**src/rtl/xterm_tty.sv**
```systemverilog
// xterm_tty: 8N1 UART endpoint with a synchronized receiver on TX_in and a transmitter on RX_out.
// Optional feature: define XTERM_TTY_ECHO_EN to retransmit every correctly received byte.
module xterm_tty #(
    parameter int unsigned BAUD_DIV = 434
) (
    input  logic       clock_50,
    input  logic       reset_n,
    input  logic       TX_in,
    output logic       RX_out,
    output logic [7:0] rx_data,
    output logic       rx_valid,
    output logic       rx_frame_err,
    input  logic [7:0] tx_data,
    input  logic       tx_valid,
    output logic       tx_ready
);
    localparam int unsigned CNT_W  = 16;
    localparam int unsigned DATA_W = 8;
    localparam logic [CNT_W-1:0] BIT_LAST  = CNT_W'(BAUD_DIV - 1);
    localparam logic [CNT_W-1:0] HALF_LAST = CNT_W'(BAUD_DIV / 2 - 1);

    typedef enum logic [1:0] {S_IDLE, S_START, S_DATA, S_STOP} state_t;

    logic [1:0]        sync_q;
    logic              rx_line;
    state_t            rx_state, rx_state_nxt;
    logic [CNT_W-1:0]  rx_cnt, rx_cnt_nxt;
    logic [2:0]        rx_bit, rx_bit_nxt;
    logic [DATA_W-1:0] rx_sh, rx_sh_nxt, rx_data_nxt;
    logic              rx_valid_nxt, rx_err_nxt;

    state_t            tx_state, tx_state_nxt;
    logic [CNT_W-1:0]  tx_cnt, tx_cnt_nxt;
    logic [2:0]        tx_bit, tx_bit_nxt;
    logic [DATA_W-1:0] tx_sh, tx_sh_nxt, tx_load_c;
    logic              tx_line_nxt, tx_ready_nxt, tx_start_c;
`ifdef XTERM_TTY_ECHO_EN
    logic              echo_full, echo_full_nxt;
    logic [DATA_W-1:0] echo_byte, echo_byte_nxt;
`endif

    assign rx_line = sync_q[1];

    // Receiver: detect start, confirm at half bit, then sample at bit midpoints.
    always_comb begin
        rx_state_nxt = rx_state;
        rx_cnt_nxt   = rx_cnt;
        rx_bit_nxt   = rx_bit;
        rx_sh_nxt    = rx_sh;
        rx_data_nxt  = rx_data;
        rx_valid_nxt = 1'b0;
        rx_err_nxt   = 1'b0;
        case (rx_state)
            S_IDLE: begin
                if (!rx_line) begin
                    rx_state_nxt = S_START;
                    rx_cnt_nxt   = '0;
                end
            end
            S_START: begin
                if (rx_cnt == HALF_LAST) begin
                    rx_cnt_nxt   = '0;
                    rx_bit_nxt   = '0;
                    rx_state_nxt = rx_line ? S_IDLE : S_DATA;
                end else begin
                    rx_cnt_nxt = rx_cnt + CNT_W'(1);
                end
            end
            S_DATA: begin
                if (rx_cnt == BIT_LAST) begin
                    rx_cnt_nxt = '0;
                    rx_sh_nxt  = {rx_line, rx_sh[DATA_W-1:1]};
                    if (rx_bit == 3'd7) begin
                        rx_state_nxt = S_STOP;
                    end else begin
                        rx_bit_nxt = rx_bit + 3'd1;
                    end
                end else begin
                    rx_cnt_nxt = rx_cnt + CNT_W'(1);
                end
            end
            S_STOP: begin
                if (rx_cnt == BIT_LAST) begin
                    rx_cnt_nxt   = '0;
                    rx_state_nxt = S_IDLE;
                    if (rx_line) begin
                        rx_data_nxt  = rx_sh;
                        rx_valid_nxt = 1'b1;
                    end else begin
                        rx_err_nxt = 1'b1;
                    end
                end else begin
                    rx_cnt_nxt = rx_cnt + CNT_W'(1);
                end
            end
            default: rx_state_nxt = S_IDLE;
        endcase
    end

    // Transmitter: echo (when enabled) wins over the tx_data/tx_valid handshake.
    always_comb begin
        tx_state_nxt = tx_state;
        tx_cnt_nxt   = tx_cnt;
        tx_bit_nxt   = tx_bit;
        tx_sh_nxt    = tx_sh;
        tx_line_nxt  = RX_out;
        tx_load_c    = tx_data;
        tx_start_c   = (tx_state == S_IDLE) && tx_valid && tx_ready;
`ifdef XTERM_TTY_ECHO_EN
        echo_full_nxt = echo_full;
        echo_byte_nxt = echo_byte;
        if (echo_full) begin
            tx_start_c = (tx_state == S_IDLE);
            tx_load_c  = echo_byte;
            if (tx_state == S_IDLE) begin
                echo_full_nxt = 1'b0;
            end
        end
        if (rx_valid_nxt) begin
            echo_full_nxt = 1'b1;
            echo_byte_nxt = rx_data_nxt;
        end
`endif
        case (tx_state)
            S_IDLE: begin
                if (tx_start_c) begin
                    tx_sh_nxt    = tx_load_c;
                    tx_line_nxt  = 1'b0;
                    tx_cnt_nxt   = '0;
                    tx_state_nxt = S_START;
                end
            end
            S_START: begin
                if (tx_cnt == BIT_LAST) begin
                    tx_cnt_nxt   = '0;
                    tx_bit_nxt   = '0;
                    tx_line_nxt  = tx_sh[0];
                    tx_sh_nxt    = {1'b0, tx_sh[DATA_W-1:1]};
                    tx_state_nxt = S_DATA;
                end else begin
                    tx_cnt_nxt = tx_cnt + CNT_W'(1);
                end
            end
            S_DATA: begin
                if (tx_cnt == BIT_LAST) begin
                    tx_cnt_nxt = '0;
                    if (tx_bit == 3'd7) begin
                        tx_line_nxt  = 1'b1;
                        tx_state_nxt = S_STOP;
                    end else begin
                        tx_line_nxt = tx_sh[0];
                        tx_sh_nxt   = {1'b0, tx_sh[DATA_W-1:1]};
                        tx_bit_nxt  = tx_bit + 3'd1;
                    end
                end else begin
                    tx_cnt_nxt = tx_cnt + CNT_W'(1);
                end
            end
            S_STOP: begin
                if (tx_cnt == BIT_LAST) begin
                    tx_cnt_nxt   = '0;
                    tx_state_nxt = S_IDLE;
                end else begin
                    tx_cnt_nxt = tx_cnt + CNT_W'(1);
                end
            end
            default: tx_state_nxt = S_IDLE;
        endcase
`ifdef XTERM_TTY_ECHO_EN
        tx_ready_nxt = (tx_state_nxt == S_IDLE) && !echo_full_nxt;
`else
        tx_ready_nxt = (tx_state_nxt == S_IDLE);
`endif
    end

    always_ff @(posedge clock_50 or negedge reset_n) begin
        if (!reset_n) begin
            sync_q       <= '1;
            rx_state     <= S_IDLE;
            rx_cnt       <= '0;
            rx_bit       <= '0;
            rx_sh        <= '0;
            rx_data      <= '0;
            rx_valid     <= 1'b0;
            rx_frame_err <= 1'b0;
            tx_state     <= S_IDLE;
            tx_cnt       <= '0;
            tx_bit       <= '0;
            tx_sh        <= '0;
            RX_out       <= 1'b1;
            tx_ready     <= 1'b0;
`ifdef XTERM_TTY_ECHO_EN
            echo_full    <= 1'b0;
            echo_byte    <= '0;
`endif
        end else begin
            sync_q       <= {sync_q[0], TX_in};
            rx_state     <= rx_state_nxt;
            rx_cnt       <= rx_cnt_nxt;
            rx_bit       <= rx_bit_nxt;
            rx_sh        <= rx_sh_nxt;
            rx_data      <= rx_data_nxt;
            rx_valid     <= rx_valid_nxt;
            rx_frame_err <= rx_err_nxt;
            tx_state     <= tx_state_nxt;
            tx_cnt       <= tx_cnt_nxt;
            tx_bit       <= tx_bit_nxt;
            tx_sh        <= tx_sh_nxt;
            RX_out       <= tx_line_nxt;
            tx_ready     <= tx_ready_nxt;
`ifdef XTERM_TTY_ECHO_EN
            echo_full    <= echo_full_nxt;
            echo_byte    <= echo_byte_nxt;
`endif
        end
    end
endmodule

```
**config.mk**
```make
export PLATFORM = ihp-sg13g2
export DESIGN_NAME = xterm_tty
export DESIGN_NICKNAME = d
export VERILOG_FILES = /design/src/rtl/xterm_tty.sv
export SDC_FILE = /design/constraint.sdc
export NUM_CORES = 1
export LEC_CHECK = 0
export BUFFER_PORTS_ARGS = -buffer_cell sg13g2_buf_2
export CELL_PAD_IN_SITES_DETAIL_PLACEMENT = 0
export CELL_PAD_IN_SITES_GLOBAL_PLACEMENT = 1
export CORE_ASPECT_RATIO = 0.6
export CORE_MARGIN = 35
export CORE_UTILIZATION = 44
export CTS_CLUSTER_DIAMETER = 40
export DETAILED_ROUTE_END_ITERATION = 10
export PLACE_DENSITY_LB_ADDON = 0.1
export REMOVE_ABC_BUFFERS = 1
export SLEW_MARGIN = 10
export SYNTH_ARGS = -nofsm -noshare
export SYNTH_HDL_FRONTEND = slang
export SYNTH_SLANG_ARGS = --single-unit
```
**constraint.sdc**
```tcl
create_clock -name clock_50 -period 1.2 [get_ports clock_50]
set_input_delay 0.06 -clock clock_50 [delete_from_list [all_inputs] [get_ports clock_50]]
set_output_delay 0.06 -clock clock_50 [all_outputs]
set_load 0.05 [all_outputs]
```
==> summary.md, run 1 <==
| Metric | Value |
|---|---|
| Max-cap check violation count | 0 |
| TritonCTS buffer count | 17 |
| Critical path class | register to register |
| Global-route wire length before repair | 19900 um |
| Gpl congestion | 0.497 |
| Latest clock arrival within the worst-skew pair | 300 ps |
| Largest net degree at the start of global routing | 17 |
| Peak supply drop | 21.2 mV |
| Vias per cell | 6.00 |
| Netlist Area Pre-Place | 0.00662 sq mm |
| Port-buffer cells | 23 |
| Fraction of layout cells with a size suffix above 1 | 0.190 |
| Initial Util | 0.462 |
| Routed WL | 12400 um |
| Antenna violations before repair | 0 |
| Fmax | 852 MHz |
| Cells after synthesis | 365 |
| Synth warn | 1 |
| Comb power frac | 0.062 |
| Fin. max-slew vios | 0 |
| Commonest cells after routing, fill and taps aside | buf_1 (83), dfrbpq_1 (63), buf_2 (36), mux2_1 (35), o21ai_1 (29) |
| Io pins | 24 |
| Primary FF master, synth | dfrbpq_1 |
| RSZ-0062 raised after global routing | true |
| Internal | 5530 uW |
| DRC Markers | 0 |
| Sink Count | 72 |
| Seq pwr share | 0.509 |
| Routed len/inst | 24.4 um |
| Aggregate global-route resource usage | 0.0457 |
| Fin crit share | 0.978 |
| Well tap count | 0 |
| Dpl ws | -6.38 ps |
| Final net count | 512 |
| Layout area overhead | 28.2% |
| CTS tree | done |
| Min-Delay Path Class | input port to register |
| CP Launch Type | register |
| Via count | 3036 |
| Unique masters post-synth | 35 |
| Sequential-to-total area share from yosys stat | 0.533 |
| Antenna-violating nets left | 0 |
| 1st-iter DRT viols | 178 |
| Minimum clock period | 1170 ps |
| Max_slew headroom | 0.876 |
| Hold Fails Final Rpt | 0 |
| Worst Path Required | 1370 ps |
| Final std cell area, no fill | 0.00848 sq mm |
| Dpl hpwl | 9250 um |
| Switching pwr | 1110 uW |
| #FFs+latches synth | 72 |
| CTS clock-pin slew for the worst setup and hold paths | 30 ps |
| Die area | 0.0377 sq mm |
| Syn_area_per_cell | 18.1 sq um |
| WP data arrival | 1340 ps |
| N_diodes | 0 |
| Most common cell after layout, fill and taps aside | buf_1 |
| Die height | 165 um |
| Worst Clk Skew | 14.5 ps |
| Congestion Overflow GR | 0 |
| Most area-consuming cells after synthesis | dfrbpq_1 (53%), mux2_1 (9.6%), o21ai_1 (4.0%), a21oi_1 (3.3%), nand2_1 (3.2%) |
| Power Dens Cells | 783 mW/mm^2 |
| Core Footprint | 0.0143 sq mm |
| Outcome | finished, violations left |
| Max-fanout violation count | 1 |
| Pre-Repair DR Iteration Count | 4 |
| LEAKAGE | 0.421 uW |
| Maximum fanout along the worst path | 4 |
| Switching part of the total | 0.167 |
| FP Rows | 24 |
| Worst setup EP type | register |
| Worst Slack Setup Final | 26.5 ps |
| Total number of H-tree levels | 4 |
| Failing checks | max-fanout violations |
| Slew @ Worst Pin | 312 ps |
| Vias in the first global route | 3288 |
| Setup Viol. Count Final | 0 |
| Maximum buffer depth of the clock tree | 2 |
| Die W | 228 um |
| Area leader, netlist | dfrbpq_1 |
| Post-place instance area | 0.00736 sq mm |
| Area share of the largest cell type after synthesis | 0.533 |
| Filler cells | 762 |
| Root Buffer | buf_8 |
| Clk pwr share | 0.429 |
==> per-layer routing <==
layer / track usage / routed length [um] / vias to the layer above
Metal5: 0 / 0 / -
Metal4: 0 / 155 / 0
Metal3: 0.0900 / 6690 / 45
Metal2: 0.0927 / 5510 / 1349
Metal1: - / - / 1642
==> final timing paths <==
| kind | from | slack, ps | to | cells past startpoint |
|---|---|---|---|---|
| setup / recovery | rx_cnt[2]$_DFFE_PN0P_ | 30 | rx_bit[0]$_DFFE_PN0P_ | 7 |
| hold / removal | tx_data[2] | 50 | tx_sh[2]$_DFFE_PN0P_ | 3 |
| setup reg to reg | rx_cnt[2]$_DFFE_PN0P_ | 30 | rx_bit[0]$_DFFE_PN0P_ | 7 |
| hold reg to reg | sync_q[0]$_DFF_PN1_ | 190 | sync_q[1]$_DFF_PN1_ | 0 |
| max in group asynchronous | reset_n | 340 | rx_sh[3]$_DFFE_PN0P_ | 5 |
| min in group asynchronous | reset_n | 370 | tx_sh[1]$_DFFE_PN0P_ | 2 |
==> Yosys cell counts (3+ instances only) <==
cell / instances
a21o_1: 8
a21oi_1: 24
a22oi_1: 9
and2_1: 6
and3_1: 3
and4_1: 6
buf_1: 8
dfrbpq_1: 72
inv_1: 19
mux2_1: 35
nand2_1: 29
nand2b_1: 10
nand3_1: 23
nand3b_1: 3
nand4_1: 10
nor2_1: 23
nor2b_1: 3
nor3_1: 9
nor4_1: 6
nor4_2: 4
o21ai_1: 29
xnor2_1: 5
xor2_1: 4
==> power groups by stage <==
stage               clock [uW]  combinational, uW  sequential, uW
finish                    2850                411            3380
global route              3010                458            3390
CTS                       2900                387            3370
detailed placement           0                375            3400
global placement             0                372            3400
floorplan                    0                171            3420
==> area by class of cell <==
class	count	area, sq um	area share
Inverter	21	118	0.0139
Multi-Input combinational cell	261	2950	0.348
Clock inverter	8	43.5	0.00513
Sequential cell	72	3540	0.418
Timing Repair Buffer	127	1080	0.127
Clock buffer	17	749	0.0883
==> worst max-delay path, stage by stage, from the launching register on <==
cell	delay (ps)
dfrbpq_2	190
nand2b_2	130
buf_2	90
nor4_2	210
buf_2	150
nand4_1	130
nand2_1	80
a22oi_1	70
==> state kept, by name, indices dropped and copies added (netlist names), 2 cells and up <==
register / flops
rx_cnt: 16
tx_cnt: 16
rx_data: 8
rx_sh: 8
tx_sh: 8
rx_bit: 3
tx_bit: 3
rx_state: 2
sync_q: 2
tx_state: 2
==> metrics by stage <==
step | setup TNS (ps) | utilization | hold slack, ps | cells | power, uW
after floorplan | -142 | - | 111 | 354 | 3590
after global placement | 0 | 0.513 | 169 | 455 | 3770
after detailed placement | -6.38 | 0.514 | 173 | 456 | 3770
after CTS | -0.233 | 0.574 | 31.1 | 486 | 6660
after global routing | -926 | 0.592 | 23.5 | 506 | 6860
final | 0 | 0.592 | 45.7 | 506 | 6650
==> timing repair <==
| item | 4_1_cts | 5_1_grt |
|---|---|---|
| endpoints found under the hold margin | 6 | 0 |
| hold buffers | 3 | 0 |
| endpoints found under the setup margin | 7 | 52 |
| gates resized for setup | 4 | 27 |
| setup buffers | 2 | 20 |
| pin swaps | 5 | 26 |
==> logic make-up (layout without fill, tap and decap cells) <==
| family | after synthesis | count (layout) | share of synthesized area |
|---|---|---|---|
| flip-flops | 72 | 72 | 0.533 |
| AND/OR/NAND/NOR | 143 | 143 | 0.205 |
| AO/OA/AOI/OAI | 73 | 73 | 0.109 |
| XOR/XNOR | 9 | 9 | 0.0197 |
| multiplexers | 36 | 36 | 0.0990 |
| buffers and inverters | 32 | 173 | 0.0337 |
No activity file was read; power rests on OpenSTA's default activity.
==> run 2: changes to the inputs <==
--- a/config.mk
+++ b/config.mk
@@ -13,7 +13,7 @@
 export CORE_UTILIZATION = 44
 export CTS_CLUSTER_DIAMETER = 40
 export DETAILED_ROUTE_END_ITERATION = 10
-export PLACE_DENSITY_LB_ADDON = 0.1
+export PLACE_DENSITY_LB_ADDON = 0.08
 export REMOVE_ABC_BUFFERS = 1
 export SLEW_MARGIN = 10
 export SYNTH_ARGS = -nofsm -noshare
==> run 2 against run 1 <==
The run ends with max-fanout violations, negative setup slack unresolved. First-iteration DRC count shrank 49%. Non-clock buffer count shrank 12. Wire length is 0.87% higher. Worst setup slack got worse by 37 ps. Largest cell class unchanged. Sequential power about the same. Cell count decreased by 2.4%. Combinational power shrank 4%. Clock-buffer cell count did not move. Register-to-register slack worse by 40 ps. Design area down 1.3%. Critical path depth is the same. Clock skew fell by 7.1 ps.
==> summary.md, run 2 (synthesis gave the netlist of run 1 again) <==
| Metric | Value |
|---|---|
| Outcome | finished, violations left |
| Failing checks | max-fanout violations, negative setup slack |
| Largest net degree at the start of global routing | 17 (unchanged) |
| CTS tree | done |
| Io pins | 24 (unchanged) |
| DRC Markers | 0 (unchanged) |
| Fmax | 826 MHz (-3.0%) |
| Filler cells | 768 (+0.79%) |
| Metal3 routed WL | 6850 um (+2.4%) |
| WP data arrival | 1390 ps (+50 ps) |
| GR Util Metal4 | 0 (unchanged) |
| Largest registers | rx_cnt: 16 flops, tx_cnt: 16 flops |
| Critical-path cell list | nand2b_1, nor4_2, buf_2, nand3_1, nor2_2, buf_8, mux2_1 |
| Area of the multi-input gates | 0.00292 sq mm (-0.92%) |
| Critical Path Start | rx_cnt[3]$_DFFE_PN0P_ |
| Min-Delay Path Class | input port to register |
| Delay-heaviest family, CP | simple AND/OR/NAND/NOR gates |
| Die W | 228 um (unchanged) |
| Gpl congestion | 0.493 (-0.72%) |
| Antenna-violating nets left | 0 (unchanged) |
| Antenna violations before repair | 0 (unchanged) |
| N_diodes | 0 (unchanged) |
| Peak supply drop | 11.7 mV (-45%) |
| R2r setup slk | -10 ps (-40 ps) |
| Crit path depth | 7 (unchanged) |
| Dpl hpwl | 9540 um (+3.1%) |
| Max_slew headroom | 0.878 (+0.00258) |
| Minimum clock period | 1210 ps (+36.9 ps) |
| Global-route wire length before repair | 19500 um (-1.9%) |
| CP max stage delay | 200 ps (about the same) |
| Die area | 0.0377 sq mm (unchanged) |
| Hold Fails Final Rpt | 0 (unchanged) |
| Register Area | 0.00354 sq mm (about the same) |
| WP buf/inv | 2 (unchanged) |
| Metal2 Use GR | 0.0880 (-0.00468) |
| Slew @ Worst Pin | 305 ps (-6.48 ps) |
| Layout area overhead | 26.5% |
| Most common cell after layout, fill and taps aside | buf_1 |
| Sink Count | 72 (unchanged) |
| Commonest cells after routing, fill and taps aside | buf_1 (73), dfrbpq_1 (64), mux2_1 (35), buf_2 (34), o21ai_1 (29) |
| Worst Path Required | 1380 ps (about the same) |
| Initial Util | 0.462 (unchanged) |
| Fin. max-slew vios | 0 (unchanged) |
| Core Footprint | 0.0143 sq mm (unchanged) |
| Port-buffer cells | 23 (unchanged) |
| Crit path capture | rx_data[2]$_DFFE_PN0P_ |
| Routed len/inst | 25.2 um (+3.3%) |
| Max-fanout violation count | 1 (unchanged) |
| CP Launch Type | register |
| Critical path class | register to register |
| WL Metal2 | 5510 um (about the same) |
| Aggregate global-route resource usage | 0.0450 (-0.000693) |
| Power Dens Cells | 789 mW/mm^2 (+0.69%) |
| Worst Slack Setup Final | -10.4 ps (-36.9 ps) |
| Vias in the first global route | 3238 (-1.5%) |
| Routed WL | 12500 um (+0.87%) |
| TritonCTS buffer count | 17 (unchanged) |
| Metal4 routed WL | 107 um (-31%) |
| Worst Clk Skew | 7.36 ps (-7.13 ps) |
| Congestion Overflow GR | 0 (unchanged) |
| LEAKAGE | 0.425 uW (+0.78%) |
| 1st-iter DRT viols | 91 (-49%) |
| Die height | 165 um (unchanged) |
| Worst hold slack | 48.6 ps (+2.91 ps) |
| Total number of H-tree levels | 4 (unchanged) |
| Final net count | 500 (-2.3%) |
| FP Rows | 24 (unchanged) |
| Max-cap check violation count | 0 (unchanged) |
| Worst R2R Path Depth | 7 (unchanged) |
| Root Buffer | buf_8 |
| Pre-Repair DR Iteration Count | 4 (unchanged) |
| RSZ-0062 raised after global routing | true |
| Well tap count | 0 (unchanged) |
| Metal3 usage | 0.0912 (+0.00119) |
| Maximum buffer depth of the clock tree | 2 (unchanged) |
| Vias per cell | 6.11 (+1.8%) |
| Maximum fanout along the worst path | 8 (+4) |
| Fraction of layout cells with a size suffix above 1 | 0.176 (-0.0136) |
| GRT Max-Usage Layer | Metal3 |
| CTS clock-pin slew for the worst setup and hold paths | 30 ps (about the same) |
| RR Endpoint | rx_data[2]$_DFFE_PN0P_ |
| Slowest cell on crit path | nor4_2 |
| Fin crit share | 1.01 (+0.0307) |
| Setup Viol. Count Final | 8 (+8) |
| Pwr Total | 6600 uW (-0.64%) |
| Via count | 3017 (-0.63%) |
| Worst setup EP type | register |
| Latest clock arrival within the worst-skew pair | 300 ps (about the same) |
| R2R Path Start | rx_cnt[3]$_DFFE_PN0P_ |
run 2: repair_timing:
action,4_1_cts,5_1_grt
endpoints found under the setup margin,3,44
pin swaps,5,15
cloned,0,0
resized for setup,3,21
setup buffers,2,9
hold endpoints to repair,2,0
hold buffers,2,0
run 2: worst min-delay path by stage:
stage	start	to	slack (ps)	cells after the start
final	tx_data[0]	tx_sh[0]$_DFFE_PN0P_	50	3
after global routing	tx_data[0]	tx_sh[0]$_DFFE_PN0P_	40	3
after CTS	tx_data[0]	tx_sh[0]$_DFFE_PN0P_	30	3
after detailed placement	TX_in	sync_q[0]$_DFF_PN1_	170	2
after global placement	TX_in	sync_q[0]$_DFF_PN1_	170	2
after floorplan	TX_in	sync_q[0]$_DFF_PN1_	110	1
run 2: where the power goes:
group,internal (uW),switching (uW)
clock,2010,814
combinational,176,217
sequential,3330,49.3
total,5520,1080
run 2: per-stage QoR:
stage          area, sq um  setup slack [ps]   util  TNS [ps]  cells
4_1_cts               8220              3.05  0.574         0    485
6_report              8370             -10.4  0.584     -43.7    494
5_1_grt               8370             -41.1  0.584      -379    494
3_3_place_gp          7380              20.7  0.515         0    456
2_1_floorplan         6510             -20.3      -      -142    354
3_5_place_dp          7380             -13.5  0.515     -26.2    456
run 2: metal layers:
metal / up-vias / part of all wire
Metal5: - / 0
Metal2: 1374 / 0.44
Metal4: 0 / 0.0086
Metal1: 1617 / -
Metal3: 26 / 0.55
run 2: area by class of cell:
cell class,instances,share of cell area
sequential,72,0.423
multi-input combinational,261,0.349
timing repair buffer,115,0.119
clock buffer,17,0.0895
inverter,21,0.0141
clock inverter,8,0.00520
run 2: worst min-delay path, cell delays in order:
cell    delay [ps]
buf_2           50
mux2_1          90
mux2_1          80
==> run 3: changes to the inputs <==
--- a/config.mk
+++ b/config.mk
@@ -13,6 +13,7 @@
 export CORE_UTILIZATION = 44
 export CTS_CLUSTER_DIAMETER = 40
 export DETAILED_ROUTE_END_ITERATION = 10
+export MAX_ROUTING_LAYER = Metal4
 export PLACE_DENSITY_LB_ADDON = 0.08
 export REMOVE_ABC_BUFFERS = 1
 export SLEW_MARGIN = 10
==> run 3 against run 2 <==
The run still ends with max-fanout violations, negative setup slack unresolved. Die area did not move. Clock power about the same. Cell count unchanged. Design area is essentially flat. Critical path depth unchanged. Clock-buffer cell count stayed put.
==> summary.md, run 3 (synthesis gave the netlist of run 1 again) <==
| Metric | Value |
|---|---|
| Outcome | finished, violations left |
| Failing checks | max-fanout violations, negative setup slack |
| Port-buffer cells | 23 (unchanged) |
| Worst Path Required | 1380 ps (about the same) |
| Metal4 routed WL | 107 um (unchanged) |
| Worst Slack Setup Final | -20.2 ps (-9.78 ps) |
| WP data arrival | 1400 ps (about the same) |
| Worst hold slack | 49.3 ps (+0.647 ps) |
| FP Rows | 24 (unchanged) |
| Critical-path cell list | nand2b_1, nor4_2, buf_2, nand3_1, nor2_2, buf_8, mux2_1 |
| Root Buffer | buf_8 |
| N_diodes | 0 (unchanged) |
| Well tap count | 0 (unchanged) |
| Worst Clk Skew | 8.44 ps (+1.07 ps) |
| Total number of H-tree levels | 4 (unchanged) |
| TritonCTS buffer count | 17 (unchanged) |
| Setup Viol. Count Final | 9 (+1) |
| DRC Markers | 0 (unchanged) |
| Io pins | 24 (unchanged) |
| Via count | 2991 (-0.86%) |
| Area of the multi-input gates | 0.00293 sq mm (+0.12%) |
| Peak supply drop | 11.7 mV (-0.20%) |
| Maximum buffer depth of the clock tree | 2 (unchanged) |
| Antenna-violating nets left | 0 (unchanged) |
| Core Footprint | 0.0143 sq mm (unchanged) |
| Initial Util | 0.462 (unchanged) |
| Max-fanout violation count | 1 (unchanged) |
| Largest registers | rx_cnt: 16 flops, tx_cnt: 16 flops |
| Gpl congestion | 0.609 (+23%) |
| CTS clock-pin slew for the worst setup and hold paths | 30 ps (about the same) |
| Dpl hpwl | 9540 um (unchanged) |
| Vias per cell | 6.05 (-0.86%) |
| Congestion Overflow GR | 0 (unchanged) |
| LEAKAGE | 0.424 uW (about the same) |
| Fin crit share | 1.02 (+0.00815) |
| Slowest cell on crit path | nor4_2 |
| WL Metal2 | 5530 um (+0.45%) |
| Global-route wire length before repair | 19600 um (+0.44%) |
| Final std cell area, no fill | 0.00837 sq mm (about the same) |
| Worst setup EP type | register |
| Hold Fails Final Rpt | 0 (unchanged) |
| Final Core Density | 0.584 (about the same) |
| Routed WL | 12500 um (about the same) |
| Layout area overhead | 26.6% (about the same) |
| Minimum clock period | 1220 ps (+9.78 ps) |
| CP Launch Type | register |
| Fmax | 820 MHz (-0.80%) |
| Vias in the first global route | 3251 (+0.40%) |
| Pwr Total | 6610 uW (about the same) |
| RSZ-0062 raised after global routing | true |
| Largest net degree at the start of global routing | 17 (unchanged) |
| Slew @ Worst Pin | 304 ps (-1.45 ps) |
| Routed len/inst | 25.2 um (about the same) |
| Min-Delay Path Class | input port to async pin |
| Post-place instance area | 0.00738 sq mm (unchanged) |
| Most common cell after layout, fill and taps aside | buf_1 |
| Antenna violations before repair | 0 (unchanged) |
| Aggregate global-route resource usage | 0.0626 (+0.0176) |
| Critical path class | register to register |
| Maximum fanout along the worst path | 8 (unchanged) |
| Latest clock arrival within the worst-skew pair | 300 ps (about the same) |
| Metal3 routed WL | 6820 um (-0.45%) |
| Max-cap check violation count | 0 (unchanged) |
| 1st-iter DRT viols | 87 (-4.4%) |
| Pre-Repair DR Iteration Count | 4 (unchanged) |
| Die W | 228 um (unchanged) |
| Fin. max-slew vios | 0 (unchanged) |
| Fraction of layout cells with a size suffix above 1 | 0.178 (+0.00202) |
| CTS tree | done |
| Filler cells | 768 (unchanged) |
| Die area | 0.0377 sq mm (unchanged) |
| Placed Cells incl. Taps | 456 (unchanged) |
| Power Dens Cells | 789 mW/mm^2 (about the same) |
| Final Non-Filler Cells | 494 (unchanged) |
| Delay-heaviest family, CP | simple AND/OR/NAND/NOR gates |
| Max_slew headroom | 0.879 (about the same) |
| Die height | 165 um (unchanged) |
| CP max stage delay | 210 ps (about the same) |
| Register Area | 0.00354 sq mm (unchanged) |
| Final net count | 500 (unchanged) |
| WP buf/inv | 2 (unchanged) |
| Commonest cells after routing, fill and taps aside | buf_1 (73), dfrbpq_1 (64), mux2_1 (35), buf_2 (34), o21ai_1 (29) |
| Sink Count | 72 (unchanged) |
-- run 3: changes by cell type in the layout (fill, tap and decap cells not counted) --
cell	previous run	this run
nor2_1	23	22
nor2_2	2	3
-- run 3: path summary, 6_finish.rpt --
path	start	end	slack (ps)	depth (start not counted)
min in group clock_50	tx_data[0]	tx_sh[0]$_DFFE_PN0P_	50	3
max	rx_cnt[3]$_DFFE_PN0P_	rx_data[2]$_DFFE_PN0P_	-20	7
max in group asynchronous	reset_n	rx_sh[0]$_DFFE_PN0P_	770	3
min	reset_n	rx_cnt[4]$_DFFE_PN0P_	50	1
max reg2reg	rx_cnt[3]$_DFFE_PN0P_	rx_data[2]$_DFFE_PN0P_	-20	7
min reg2reg	sync_q[0]$_DFF_PN1_	sync_q[1]$_DFF_PN1_	190	0
-- run 3: report_power, final --
group,total (uW),internal (uW),switching (uW)
sequential,3390,3330,50.4
clock,2830,2010,816
combinational,396,176,220
total,6610,5520,1090
-- run 3: stage by stage --
| step | setup slack, ps | setup TNS, ps |
|---|---|---|
| after floorplan | -20.3 | -142 |
| after global placement | 20.7 | 0 |
| after detailed placement | -13.5 | -26.2 |
| after CTS | 3.05 | 0 |
| after global routing | -40.8 | -377 |
| final | -20.2 | -124 |
-- run 3: timing repair --
action,4_1_cts,5_1_grt
setup buffers,2,9
hold buffers,2,0
pin swaps,5,15
resized for setup,3,22
hold endpoints to repair,2,0
setup endpoints to repair,3,44
-- run 3: area by class of cell --
class                   instances  share of cell area
inverters                      21              0.0141
clock inverters                 8             0.00520
repair buffers                115               0.119
clock buffers                  17              0.0895
multi-input cells             261               0.350
flip-flops and latches         72               0.423
-- run 3: routing by layer --
metal   part of all wire  GRT usage  vias up
Metal4            0.0086          0        0
Metal3              0.55     0.0907       26
Metal2              0.44     0.0891     1347
Metal5                 0          -        -
Metal1                 -          -     1618
